## src/rtl/mips_core_pkg.sv

```systemverilog
// mips_core_pkg
// Shared constants and types for the renamed register file.
//   NUM_PHYS   - physical register count (power of two)
//   NUM_ARCH   - architectural register count
//   TAG_W      - width of a physical register tag
//   phys_tag_t - physical register tag type
//   PHYS_ZERO  - tag of the hard-wired $zero physical register
package mips_core_pkg;

  localparam int NUM_PHYS = 64;
  localparam int NUM_ARCH = 32;
  localparam int TAG_W    = 6;

  typedef logic [TAG_W-1:0] phys_tag_t;

  localparam phys_tag_t PHYS_ZERO = {TAG_W{1'b0}};

endpackage

```

## src/rtl/phys_free_fifo.sv

```systemverilog
// phys_free_fifo
// Circular buffer of free physical register tags with head/tail pointers and
// an occupancy count. Push and pop may happen in the same cycle. On reset the
// first FILL_COUNT entries are loaded with consecutive tags starting at
// FILL_BASE.
// Ports:
//   clk, rst   - clock, synchronous active-high reset
//   push       - write push_tag at tail (caller guarantees not full)
//   push_tag   - tag to write
//   pop        - advance head (caller guarantees not empty)
//   head_tag   - entry at head
//   count      - number of valid entries (registered)
module phys_free_fifo #(
  parameter int DEPTH      = 63,
  parameter int TAG_W      = 6,
  parameter int FILL_COUNT = 32,
  parameter int FILL_BASE  = 32
) (
  input  logic             clk,
  input  logic             rst,
  input  logic             push,
  input  logic [TAG_W-1:0] push_tag,
  input  logic             pop,
  output logic [TAG_W-1:0] head_tag,
  output logic [TAG_W:0]   count
);

  localparam int PTR_W = $clog2(DEPTH);

  logic [TAG_W-1:0] mem_q [DEPTH];
  logic [TAG_W-1:0] mem_d [DEPTH];
  logic [PTR_W-1:0] head_q, head_d;
  logic [PTR_W-1:0] tail_q, tail_d;
  logic [TAG_W:0]   count_q, count_d;

  // Pointer increment with wrap at DEPTH (not a power of two).
  function automatic logic [PTR_W-1:0] ptr_inc(input logic [PTR_W-1:0] p);
    if (p == PTR_W'(DEPTH - 1)) begin
      return {PTR_W{1'b0}};
    end else begin
      return p + PTR_W'(1);
    end
  endfunction

  // Next-state for storage, pointers and count.
  always_comb begin
    mem_d   = mem_q;
    head_d  = head_q;
    tail_d  = tail_q;
    count_d = count_q;
    if (push) begin
      mem_d[tail_q] = push_tag;
      tail_d        = ptr_inc(tail_q);
    end else begin
      tail_d = tail_q;
    end
    if (pop) begin
      head_d = ptr_inc(head_q);
    end else begin
      head_d = head_q;
    end
    case ({push, pop})
      2'b10:   count_d = count_q + (TAG_W+1)'(1);
      2'b01:   count_d = count_q - (TAG_W+1)'(1);
      default: count_d = count_q;
    endcase
  end

  // State registers with reset fill of the initial free tags.
  always_ff @(posedge clk) begin
    if (rst) begin
      for (int i = 0; i < DEPTH; i++) begin
        mem_q[i] <= (i < FILL_COUNT) ? TAG_W'(FILL_BASE + i) : {TAG_W{1'b0}};
      end
      head_q  <= {PTR_W{1'b0}};
      tail_q  <= PTR_W'(FILL_COUNT % DEPTH);
      count_q <= (TAG_W+1)'(FILL_COUNT);
    end else begin
      mem_q   <= mem_d;
      head_q  <= head_d;
      tail_q  <= tail_d;
      count_q <= count_d;
    end
  end

  assign head_tag = mem_q[head_q];
  assign count    = count_q;

endmodule

```

## src/rtl/phys_reg_alloc.sv

```systemverilog
// phys_reg_alloc
// Physical-register allocator and busy-bit scoreboard. Hands out one free tag
// per cycle to rename, accepts returned tags from commit, and tracks which
// physical registers are still waiting for write-back.
// Ports:
//   clk, rst               - clock, synchronous active-high reset
//   alloc_req              - rename wants a destination tag
//   alloc_ready, alloc_tag - free list non-empty / tag at head (combinational)
//   free_valid, free_tag   - commit returns a tag
//   wb_valid, wb_tag       - write-back of a physical register
//   rs_tag/rt_tag          - issue source tags to query
//   rs_busy/rt_busy        - source still pending (with same-cycle wb forward)
//   busy_bits              - full scoreboard (registered)
//   free_count             - free list occupancy (registered)
//   overflow_err           - sticky: push with list full, or tag 0 returned
module phys_reg_alloc
  import mips_core_pkg::*;
#(
  parameter int NUM_PHYS = mips_core_pkg::NUM_PHYS,
  parameter int NUM_ARCH = mips_core_pkg::NUM_ARCH,
  parameter int TAG_W    = mips_core_pkg::TAG_W
) (
  input  logic                clk,
  input  logic                rst,
  input  logic                alloc_req,
  output logic                alloc_ready,
  output logic [TAG_W-1:0]    alloc_tag,
  input  logic                free_valid,
  input  logic [TAG_W-1:0]    free_tag,
  input  logic                wb_valid,
  input  logic [TAG_W-1:0]    wb_tag,
  input  logic [TAG_W-1:0]    rs_tag,
  input  logic [TAG_W-1:0]    rt_tag,
  output logic                rs_busy,
  output logic                rt_busy,
  output logic [NUM_PHYS-1:0] busy_bits,
  output logic [TAG_W:0]      free_count,
  output logic                overflow_err
);

  localparam int DEPTH = NUM_PHYS - 1;
  localparam logic [TAG_W-1:0] ZERO_TAG = TAG_W'(PHYS_ZERO);

  logic [NUM_PHYS-1:0] busy_q, busy_d;
  logic                overflow_q, overflow_d;
  logic [TAG_W:0]      count_s;
  logic [TAG_W-1:0]    head_tag_s;
  logic                grant_s;
  logic                full_s;
  logic                bad_free_s;
  logic                push_s;

  phys_free_fifo #(
    .DEPTH      (DEPTH),
    .TAG_W      (TAG_W),
    .FILL_COUNT (NUM_PHYS - NUM_ARCH),
    .FILL_BASE  (NUM_ARCH)
  ) u_free_fifo (
    .clk      (clk),
    .rst      (rst),
    .push     (push_s),
    .push_tag (free_tag),
    .pop      (grant_s),
    .head_tag (head_tag_s),
    .count    (count_s)
  );

  // Grant/push decisions. Readiness depends only on the registered count, so
  // a tag freed this cycle cannot satisfy an allocation in the same cycle.
  always_comb begin
    alloc_ready = (count_s != (TAG_W+1)'(0));
    grant_s     = alloc_req && alloc_ready;
    full_s      = (count_s == (TAG_W+1)'(DEPTH));
    bad_free_s  = free_valid && ((free_tag == ZERO_TAG) || full_s);
    push_s      = free_valid && !bad_free_s;
  end

  // Scoreboard next state: wb clears first so a same-tag grant overrides the
  // stale write-back; $zero is forced clear.
  always_comb begin
    busy_d = busy_q;
    if (wb_valid && (wb_tag != ZERO_TAG)) begin
      busy_d[wb_tag] = 1'b0;
    end else begin
      busy_d = busy_d;
    end
    if (grant_s) begin
      busy_d[head_tag_s] = 1'b1;
    end else begin
      busy_d = busy_d;
    end
    busy_d[0] = 1'b0;
    overflow_d = overflow_q || bad_free_s;
  end

  // Scoreboard and sticky error registers.
  always_ff @(posedge clk) begin
    if (rst) begin
      busy_q     <= {NUM_PHYS{1'b0}};
      overflow_q <= 1'b0;
    end else begin
      busy_q     <= busy_d;
      overflow_q <= overflow_d;
    end
  end

  // Source queries forward a same-cycle write-back.
  always_comb begin
    rs_busy = busy_q[rs_tag] && !(wb_valid && (wb_tag == rs_tag));
    rt_busy = busy_q[rt_tag] && !(wb_valid && (wb_tag == rt_tag));
  end

  assign alloc_tag    = head_tag_s;
  assign busy_bits    = busy_q;
  assign free_count   = count_s;
  assign overflow_err = overflow_q;

endmodule

```

## config.mk

```make
export PLATFORM = ihp-sg13g2
export DESIGN_NAME = phys_reg_alloc
export DESIGN_NICKNAME = d
export VERILOG_FILES = /design/src/rtl/mips_core_pkg.sv /design/src/rtl/phys_free_fifo.sv /design/src/rtl/phys_reg_alloc.sv
export SDC_FILE = /design/constraint.sdc
export NUM_CORES = 1
export LEC_CHECK = 0
export BUFFER_PORTS_ARGS = -buffer_cell sg13g2_buf_2
export CAP_MARGIN = 20
export CORE_ASPECT_RATIO = 1.2
export CORE_MARGIN = 22
export CORE_UTILIZATION = 30
export CTS_BUF_LIST = sg13g2_buf_4
export CTS_CLUSTER_SIZE = 8
export DETAILED_ROUTE_END_ITERATION = 10
export GPL_TIMING_DRIVEN = 0
export SETUP_SLACK_MARGIN = 0.15
export SLEW_MARGIN = 5
export SYNTH_ARGS = -nofsm -noshare
export SYNTH_HDL_FRONTEND = slang
export SYNTH_SLANG_ARGS = --single-unit
```

## constraint.sdc

```tcl
create_clock -name clk -period 1.76 [get_ports clk]
set_input_delay 0.176 -clock clk [delete_from_list [all_inputs] [get_ports clk]]
set_output_delay 0.176 -clock clk [all_outputs]
set_load 0.02 [all_outputs]
```

==> results of run 1 <==
==> cell type report <==
type                    instances  area [µm²]  area share
flip-flops and latches        461       22630      0.3473
multi-input cells            1810       22070      0.3388
repair buffers                602        9896      0.1519
plain buffers                 308        5102     0.07831
tie cells                     462        3353     0.05146
clock buffers                 113        1640     0.02517
clock inverters                47       279.4    0.004289
inverters                      17       186.9    0.002868
==> worst paths after layout <==
path | to | slack, ns | startpoint | depth (start not counted)
setup / recovery | alloc_tag[2] | -0.86 | u_free_fifo.head_q[3] | 13
hold reg to reg | u_free_fifo.mem_q[18] | 0.31 | u_free_fifo.mem_q[18] | 2
hold / removal | busy_bits[29] | 0.11 | rst | 5
setup reg to reg | busy_bits[43] | -0.84 | u_free_fifo.head_q[3] | 18
==> power groups by stage <==
stage                     sequential, mW  combinational, mW  clock [mW]
final                               13.8               2.78        5.29
after global placement              14.0               1.85           0
after CTS                           13.8               2.48        5.18
after detailed placement            14.0               2.06           0
after floorplan                     14.0               1.28           0
after global routing                13.8               2.90        5.66
==> worst register-to-register path: stages (launching register included) <==
cell and delay, ns:
dfrbpq_1 0.21, buf_8 0.09, buf_2 0.16, buf_4 0.18, buf_4 0.17, nand2_1 0.21, nor2_1 0.12, a221oi_1 0.13
o21ai_1 0.12, nand3_1 0.20, buf_8 0.14, buf_16 0.08, buf_8 0.07, buf_8 0.07, buf_8 0.07, buf_16 0.07
nor3_2 0.13, buf_8 0.13, a21o_1 0.10
==> kinds of logic (layout without fill, tap and decap cells) <==
kind of cell              Yosys count  after routing  share of synthesized area
DFF                               461            461                     0.4802
muxes                             235            235                     0.1450
buffers and inverters             325           1087                    0.07547
other                               2            462                  0.0003087
and+or+nand+nor                   839            839                     0.1499
AOI/OAI and AO/OA                 714            714                     0.1424
xor gates and xnor gates           22             22                   0.006790
==> repair_timing <==
action / 4_1_cts / 5_1_grt
setup buffers: 117 / 170
endpoints found under the setup margin: 469 / 469
gates resized for setup: 535 / 481
endpoints found under the hold margin: 13 / 0
cloned: 0 / 0
pin swaps: 123 / 297
hold buffers: 7 / 0
==> cell usage in the layout, fill, tap and decap left out, types with 88 or more instances in the layout <==
master and count:
o21ai_1 375, buf_1 388, buf_8 159, dfrbpq_1 438
mux2_1 100, a21oi_1 206, buf_16 133, mux4_1 128
buf_2 175, nand3_1 88, buf_4 161, tiehi 461
nand2_1 248, nand2_2 132
==> registers in the layout (all words and copies together) (netlist names) <==
| signal | flops |
|---|---|
| u_free_fifo.mem_q | 378 |
| busy_bits | 63 |
| u_free_fifo.count | 7 |
| u_free_fifo.head_q | 6 |
| u_free_fifo.tail_q | 6 |
| overflow_err | 1 |
==> layer usage <==
| metal | wire length, µm | track usage | vias to the layer above | part of all wire |
|---|---|---|---|---|
| Metal2 | 70510 | 0.2380 | 12202 | 0.46 |
| Metal5 | 974 | 0.0005767 | - | 0.0063 |
| Metal3 | 60540 | 0.1385 | 1798 | 0.39 |
| Metal1 | - | - | 11537 | - |
| Metal4 | 22250 | 0.02047 | 88 | 0.14 |
==> through the flow <==
step           utilization  hold slack (ns)  instance area [µm²]  worst slack [ns]  cells
2_1_floorplan            -           0.2826                50390            0.1277   3058
5_1_grt             0.4189          0.04942                65160           -0.9644   3820
3_3_place_gp        0.3290           0.2938                51170           -0.5374   3144
3_5_place_dp        0.3393           0.2964                52780            -2.907   3366
4_1_cts             0.3858          0.02711                60010           -0.8486   3650
6_report            0.4189           0.1100                65160           -0.8579   3820
==> out/results.txt, run 1 <==
Outcome: complete, but fails checks
Failing checks: fanout limit, setup timing
Root Driver: buf_4
Crit end category: output pin
Fmax: 382.0 MHz
Setup violations, final: 444
CP bufs+invs: 10
DR pass1 iterations: 5
Vias in the first global route: 23245
Routed wire length: 154300 µm
Hold Path Class: in2reg
Core Area: 155500 µm²
Int Power: 17.62 mW
Crit-path max FO: 8
GR Overflow Total: 0
Initial antenna violation count: 2
Syn. warnings: 1
Vias after detailed routing: 25625
Max-slew violation count: 0
IO Pins: 110
CP required: 1.58 ns
Slew HR: 0.8091
Crit-path slowest cell: dfrbpq_1
Sequential share of the synthesized area: 0.4802
Insertion delay to the later sink of the worst-skew pair: 0.53 ns
Initial core utilization: 0.3023
Area delta synth->final: 38.55%
Num CTS Buffers: 98
Clk_skew: 0.03319 ns
Period utilization: 1.487
PD cells: 336.3 nW/µm²
Critical path's largest stage delay: 0.21 ns
Final net count: 3789
Top cells by area, synth: dfrbpq_1, mux4_1, o21ai_1, nand2_1, a21oi_1
FILL cells: 8995
Static Leak: 6200 nW
N_diodes: 0
Antenna Nets Post-Route: 0
Cell Rows: 114
CTS sink cnt: 461
CP dominant cell by count: buf_8
Slew @ Worst Pin: 0.4788 ns
Tmin final: 2.618 ns
Avg WL per Cell: 40.39 µm
Critical path arrival: 2.44 ns
Placer Congestion: 0.5559
Synth Register Bits: 461
Die Width: 405.4 µm
Number of I/O port buffers: 86
Synth Cell Area: 47030 µm²
Final hold vios: 0
Starting DRT DRC Count: 2397
Tap Count: 0
CP Class: reg2out
Clk network pwr share: 0.241
Post-synth top cells: dfrbpq_1, nand2_1, o21ai_1
CP cell instances: buf_8, buf_2, buf_4, buf_4, buf_2, buf_8, mux4_1, nand2b_1, nand3_1, buf_8, buf_16, inv_16, buf_8
Total power: 21.91 mW
Unrepaired setup endpoints after global routing: true
Clock slew at reported path FFs: 0.06 ns
Mapped Cells: 2598
TritonCTS clock tree: built
Synth cell types: 40
Mean area per synthesized cell: 18.10 µm²
Max-fanout violation count: 1
All-layer global routing usage: 0.09639
Sw frac: 0.1956
Final HPWL DP: 112300 µm
Max-cap violations: 0
Setup_tns: -106.88 ns
Primary FF master, synth: dfrbpq_1
Seq pwr share: 0.632
Die area: 193700 µm²
Fraction of layout cells with a size suffix above 1: 0.2599
Largest net degree at the start of global routing: 17
Final setup margin: -0.8579 ns
Global-route wire length before repair: 205100 µm
Die height: 477.7 µm
Cell taking the most area after synthesis: dfrbpq_1
Top Family by Delay on Critical Path: buffers and inverters
P_sw: 4.286 mW
Post-DR vias/cell: 6.708
H-tree Lvls: 4
Yosys top cell area share: 0.4802
Worst setup SP type: flop
Peak supply drop: 10430 µV
Gate power share: 0.127
DRC errors left: 0
Cell with the most instances after synthesis: dfrbpq_1
Clock buffer depth: 3
(Power assumes the default switching activity.)
==> run 2: changes to the inputs <==
--- a/config.mk
+++ b/config.mk
@@ -14,7 +14,6 @@
 export CTS_CLUSTER_SIZE = 8
 export DETAILED_ROUTE_END_ITERATION = 10
 export GPL_TIMING_DRIVEN = 0
-export SETUP_SLACK_MARGIN = 0.15
 export SLEW_MARGIN = 5
 export SYNTH_ARGS = -nofsm -noshare
 export SYNTH_HDL_FRONTEND = slang
==> out/results.txt, run 2 (synthesis gave the netlist of run 1 again) <==
Outcome: complete, but fails checks
Failing checks: fanout limit, setup timing
Critical R2R Capture: busy_bits[15]
Slew HR: 0.7962
Commonest cells after routing, fill and taps aside: tiehi, dfrbpq_1, o21ai_1
Final net count: 3719
Setup violations, final: 285
Slew @ Worst Pin: 0.5110 ns
Largest net degree at the start of global routing: 17
Die height: 477.7 µm
Global-route wire length before repair: 204500 µm
Unrepaired setup endpoints after global routing: true
All-layer global routing usage: 0.09645
Clock slew at reported path FFs: 0.05 ns
PD cells: 346.4 nW/µm²
Max-fanout violation count: 1
Vias in the first global route: 23415
Hold EP: busy_bits[61]
Final instance area: 62660 µm²
Initial core utilization: 0.3023
Antenna Nets Post-Route: 0
Tmin final: 2.614 ns
Initial antenna violation count: 1
Hold_sp: rst
Core Area: 155500 µm²
Largest register FFs: 378
Area of the multi-input gates: 21780 µm²
CTS sink cnt: 461
H-tree Lvls: 4
R2R depth: 17
R2r setup slk: -0.79 ns
Final setup margin: -0.8543 ns
CP cell instances: buf_16, buf_16, buf_4, mux2_1, a22oi_1, o21ai_1, a221oi_1, o21ai_1, nand3_1, buf_8, buf_16, inv_16, buf_16, buf_16
Vias after detailed routing: 25295
GR Overflow Total: 0
Top Family by Delay on Critical Path: buffers and inverters
Reg2Reg Launch Point: u_free_fifo.head_q[1]
Critical path's largest stage delay: 0.26 ns
Insertion delay to the later sink of the worst-skew pair: 0.55 ns
TritonCTS clock tree: built
Fraction of layout cells with a size suffix above 1: 0.2338
Crit-path max FO: 5
Max-cap violations: 0
Area delta synth->final: 33.24%
Worst Hold Depth: 5
Critical path arrival: 2.44 ns
IO Pins: 110
Tap Count: 0
Num CTS Buffers: 100
Final HPWL DP: 111500 µm
CP dominant cell by count: buf_16
Period utilization: 1.485
Peak supply drop: 10870 µV
Levels on crit path: 14
Avg WL per Cell: 40.65 µm
Post-DR vias/cell: 6.765
DRC errors left: 0
N_diodes: 0
Placed cell area: 52760 µm²
Sequential cell area: 22630 µm²
Placer Congestion: 0.5504
DR pass1 iterations: 5
Root Driver: buf_4
CP bufs+invs: 8
CP Class: reg2out
Largest Register: u_free_fifo.mem_q
FILL cells: 9269
Routed wire length: 152000 µm
Most common cell after layout, fill and taps aside: tiehi
Crit-path slowest cell: nand3_1
Clk_skew: 0.03076 ns
Worst setup SP type: flop
Die area: 193700 µm²
Setup_tns: -64.29 ns
Starting DRT DRC Count: 2546
Number of I/O port buffers: 86
Final core occ: 0.4028
Max-slew violation count: 0
Fmax: 382.5 MHz
Crit end category: output pin
Final hold vios: 0
CP required: 1.58 ns
Clock buffer depth: 3
Hold Path Class: in2reg
Static Leak: 6270 nW
Hold_ws: 0.1131 ns
Cell Rows: 114
Die Width: 405.4 µm
run 2: cell count changes in the layout (fill, tap and decap cells not counted), sizes merged:
cell         delta
dlygate4sd3     +2
inv             -9
buf            -74
run 2: worst max path at each step:
stage	start	endpoint	slack [ns]
floorplan	u_free_fifo.head_q[0]	busy_bits[34]	0.09
detailed placement	u_free_fifo.head_q[0]	busy_bits[3]	-2.71
finish	u_free_fifo.head_q[1]	alloc_tag[2]	-0.85
CTS	u_free_fifo.head_q[0]	alloc_tag[2]	-0.94
global placement	u_free_fifo.head_q[1]	busy_bits[35]	-0.55
global route	u_free_fifo.head_q[1]	alloc_tag[2]	-1.01
run 2: per-stage QoR:
| stage | power [mW] | cells | setup WS, ns |
|---|---|---|---|
| global route | 22.18 | 3739 | -1.014 |
| detailed placement | 16.08 | 3366 | -2.708 |
| CTS | 21.44 | 3660 | -0.9433 |
| floorplan | 15.31 | 3058 | 0.09157 |
| finish | 21.70 | 3739 | -0.8543 |
| global placement | 15.89 | 3144 | -0.5477 |
run 2: where the power goes:
part / internal [mW] / total (mW) / switching, mW
registers: 13.8 / 13.9 / 0.0313
logic: 1.22 / 2.60 / 1.38
clock network: 2.43 / 5.25 / 2.82
run 2: what timing repair did:
action                     4_1_cts  5_1_grt
cloned                           0        0
hold endpoints to repair        33        0
pin swaps                      162      196
resized for setup              531      361
setup buffers                  154      104
hold buffers                     9        0
setup endpoints to repair      433      459
run 2: worst min-delay path, stage by stage:
cell and delay [ns]:
buf_1 0.08, or2_1 0.12, nor3_2 0.05, buf_8 0.08, a21o_1 0.10
run 2: area by class of cell:
class / count / share of cell area
clock buffers: 113 / 0.02618
flip-flops and latches: 461 / 0.3611
tie cells: 462 / 0.05351
multi-input cells: 1810 / 0.3476
inverters: 17 / 0.002809
repair buffers: 562 / 0.1429
clock inverters: 38 / 0.003620
plain buffers: 276 / 0.06226
run 2: metal layers:
layer	wire, µm	track usage	up-vias
Metal5	434	0.0006991	-
Metal4	19020	0.01761	54
Metal3	61040	0.1405	1679
Metal2	71500	0.2385	12183
Metal1	-	-	11379
==> run 3: changes to the inputs <==
==> constraint.sdc (replaced) <==
create_clock -name clk -period 1.76 [get_ports clk]
set_input_delay 0.264 -clock clk [delete_from_list [all_inputs] [get_ports clk]]
set_output_delay 0.264 -clock clk [all_outputs]
set_load 0.02 [all_outputs]
==> out/results.txt, run 3 (synthesis gave the netlist of run 1 again) <==
Die height: 477.7 µm
Placed cell area: 52760 µm²
IO Pins: 110
Metal2 WL: 68920 µm
Area of the multi-input gates: 21010 µm²
CTS sink cnt: 461
Hold Path Class: in2reg
Commonest cells after routing, fill and taps aside: tiehi, dfrbpq_1, o21ai_1
GR Overflow Total: 0
Initial core utilization: 0.3023
Clock buffer depth: 3
DR pass1 iterations: 5
Placer Congestion: 0.5504
PD cells: 372.7 nW/µm²
Slew HR: 0.7776
Clk_skew: 0.03123 ns
Post-DR vias/cell: 6.785
Critical path arrival: 2.42 ns
Largest register FFs: 378
Cell Rows: 114
Die Width: 405.4 µm
Period utilization: 1.523
CP required: 1.50 ns
TritonCTS clock tree: built
All-layer global routing usage: 0.09453
Crit-path max FO: 8
Metal2 GRT Util: 0.2350
Most common cell after layout, fill and taps aside: tiehi
Static Leak: 6441 nW
DRC errors left: 0
FILL cells: 9714
WL Metal4: 15810 µm
Final hold vios: 0
Max-slew violation count: 0
Core Area: 155500 µm²
Fraction of layout cells with a size suffix above 1: 0.1674
Routed Metal3 length: 59130 µm
Vias after detailed routing: 24405
Outcome: complete, but fails checks
Initial antenna violation count: 2
Peak supply drop: 7406 µV
Insertion delay to the later sink of the worst-skew pair: 0.56 ns
Antenna Nets Post-Route: 0
GRT Max-Usage Layer: Metal2
GR Layer Usage Metal4: 0.01517
Tmin final: 2.680 ns
Final core occ: 0.3706
Setup_tns: -76.67 ns
N_diodes: 0
Area delta synth->final: 22.58%
Largest Register: u_free_fifo.mem_q
Max-fanout violation count: 1
Slew @ Worst Pin: 0.5576 ns
Worst setup SP type: flop
Sequential cell area: 22600 µm²
Largest net degree at the start of global routing: 17
Global-route wire length before repair: 200100 µm
CP Class: reg2out
Starting DRT DRC Count: 2267
Routing usage on Metal3: 0.1384
Root Driver: buf_4
Routed wire length: 144700 µm
Num CTS Buffers: 100
Failing checks: fanout limit, setup timing
Final instance area: 57650 µm²
Max-cap violations: 0
Number of I/O port buffers: 86
Unrepaired setup endpoints after global routing: true
Fmax: 373.1 MHz
Final net count: 3577
Die area: 193700 µm²
Clock slew at reported path FFs: 0.05 ns
Avg WL per Cell: 40.24 µm
Tap Count: 0
Crit end category: output pin
Vias in the first global route: 22904
H-tree Lvls: 4
Setup violations, final: 312
Final HPWL DP: 111500 µm
Final setup margin: -0.9199 ns
[run 3: cell types whose count changed in the layout (fill, tap and decap cells not counted), moves of 19 or more]
cell | before | now
buf_4 | 159 | 194
nand2_2 | 106 | 15
buf_2 | 175 | 194
buf_1 | 366 | 308
nand2_1 | 274 | 365
a21oi_2 | 57 | 5
buf_8 | 146 | 68
buf_16 | 96 | 39
a21oi_1 | 228 | 280
[run 3: timing repair]
item	CTS	global route
hold buffers	5	1
setup buffers	61	21
gates resized for setup	328	82
hold endpoints to repair	9	2
endpoints found under the setup margin	433	461
pin swaps	45	35
[run 3: final timing paths]
kind / startpoint / endpoint / slack, ns / depth (start not counted)
setup / recovery: u_free_fifo.head_q[2] / alloc_tag[2] / -0.92 / 15
hold / removal: alloc_req / u_free_fifo.head_q[0] / 0.09 / 5
setup reg to reg: u_free_fifo.head_q[1] / busy_bits[58] / -0.71 / 18
hold reg to reg: u_free_fifo.mem_q[91] / u_free_fifo.mem_q[91] / 0.31 / 2
[run 3: routing by layer]
metal | share of wire | vias to the layer above
Metal5 | 0.0060 | -
Metal4 | 0.11 | 78
Metal3 | 0.41 | 1516
Metal2 | 0.48 | 11732
Metal1 | - | 11079
[run 3: power breakdown]
group	switching [mW]	total, mW	internal, mW
clock network	2.82	5.25	2.43
logic	1.30	2.39	1.09
registers	0.0247	13.8	13.8
[run 3: layout make-up]
class	instances	share of cell area
plain buffers	302	0.06308
clock buffers	113	0.02845
clock inverters	38	0.003934
inverters	17	0.002959
multi-input cells	1810	0.3645
flip-flops and latches	461	0.3920
tie cells	462	0.05817
repair buffers	394	0.08684
[run 3: metrics by stage]
stage | setup WS [ns] | power, mW | hold WS, ns | cells
final | -0.9199 | 21.49 | 0.08529 | 3597
after global routing | -1.096 | 21.96 | 0.03215 | 3597
after CTS | -1.028 | 21.34 | 0.01893 | 3577
after detailed placement | -2.708 | 16.08 | 0.2983 | 3366
after global placement | -0.5477 | 15.89 | 0.2934 | 3144
after floorplan | 0.06883 | 15.31 | 0.2826 | 3058
[run 3: worst max-delay path, cell delays in order (launching register included)]
cell	delay [ns]
dfrbpq_1	0.20
buf_8	0.11
buf_8	0.09
buf_4	0.18
buf_4	0.17
buf_8	0.12
mux4_1	0.12
a21oi_2	0.09
and2_1	0.09
o21ai_1	0.09
nand3_1	0.23
buf_8	0.15
buf_16	0.08
inv_16	0.03
buf_16	0.06
buf_16	0.06
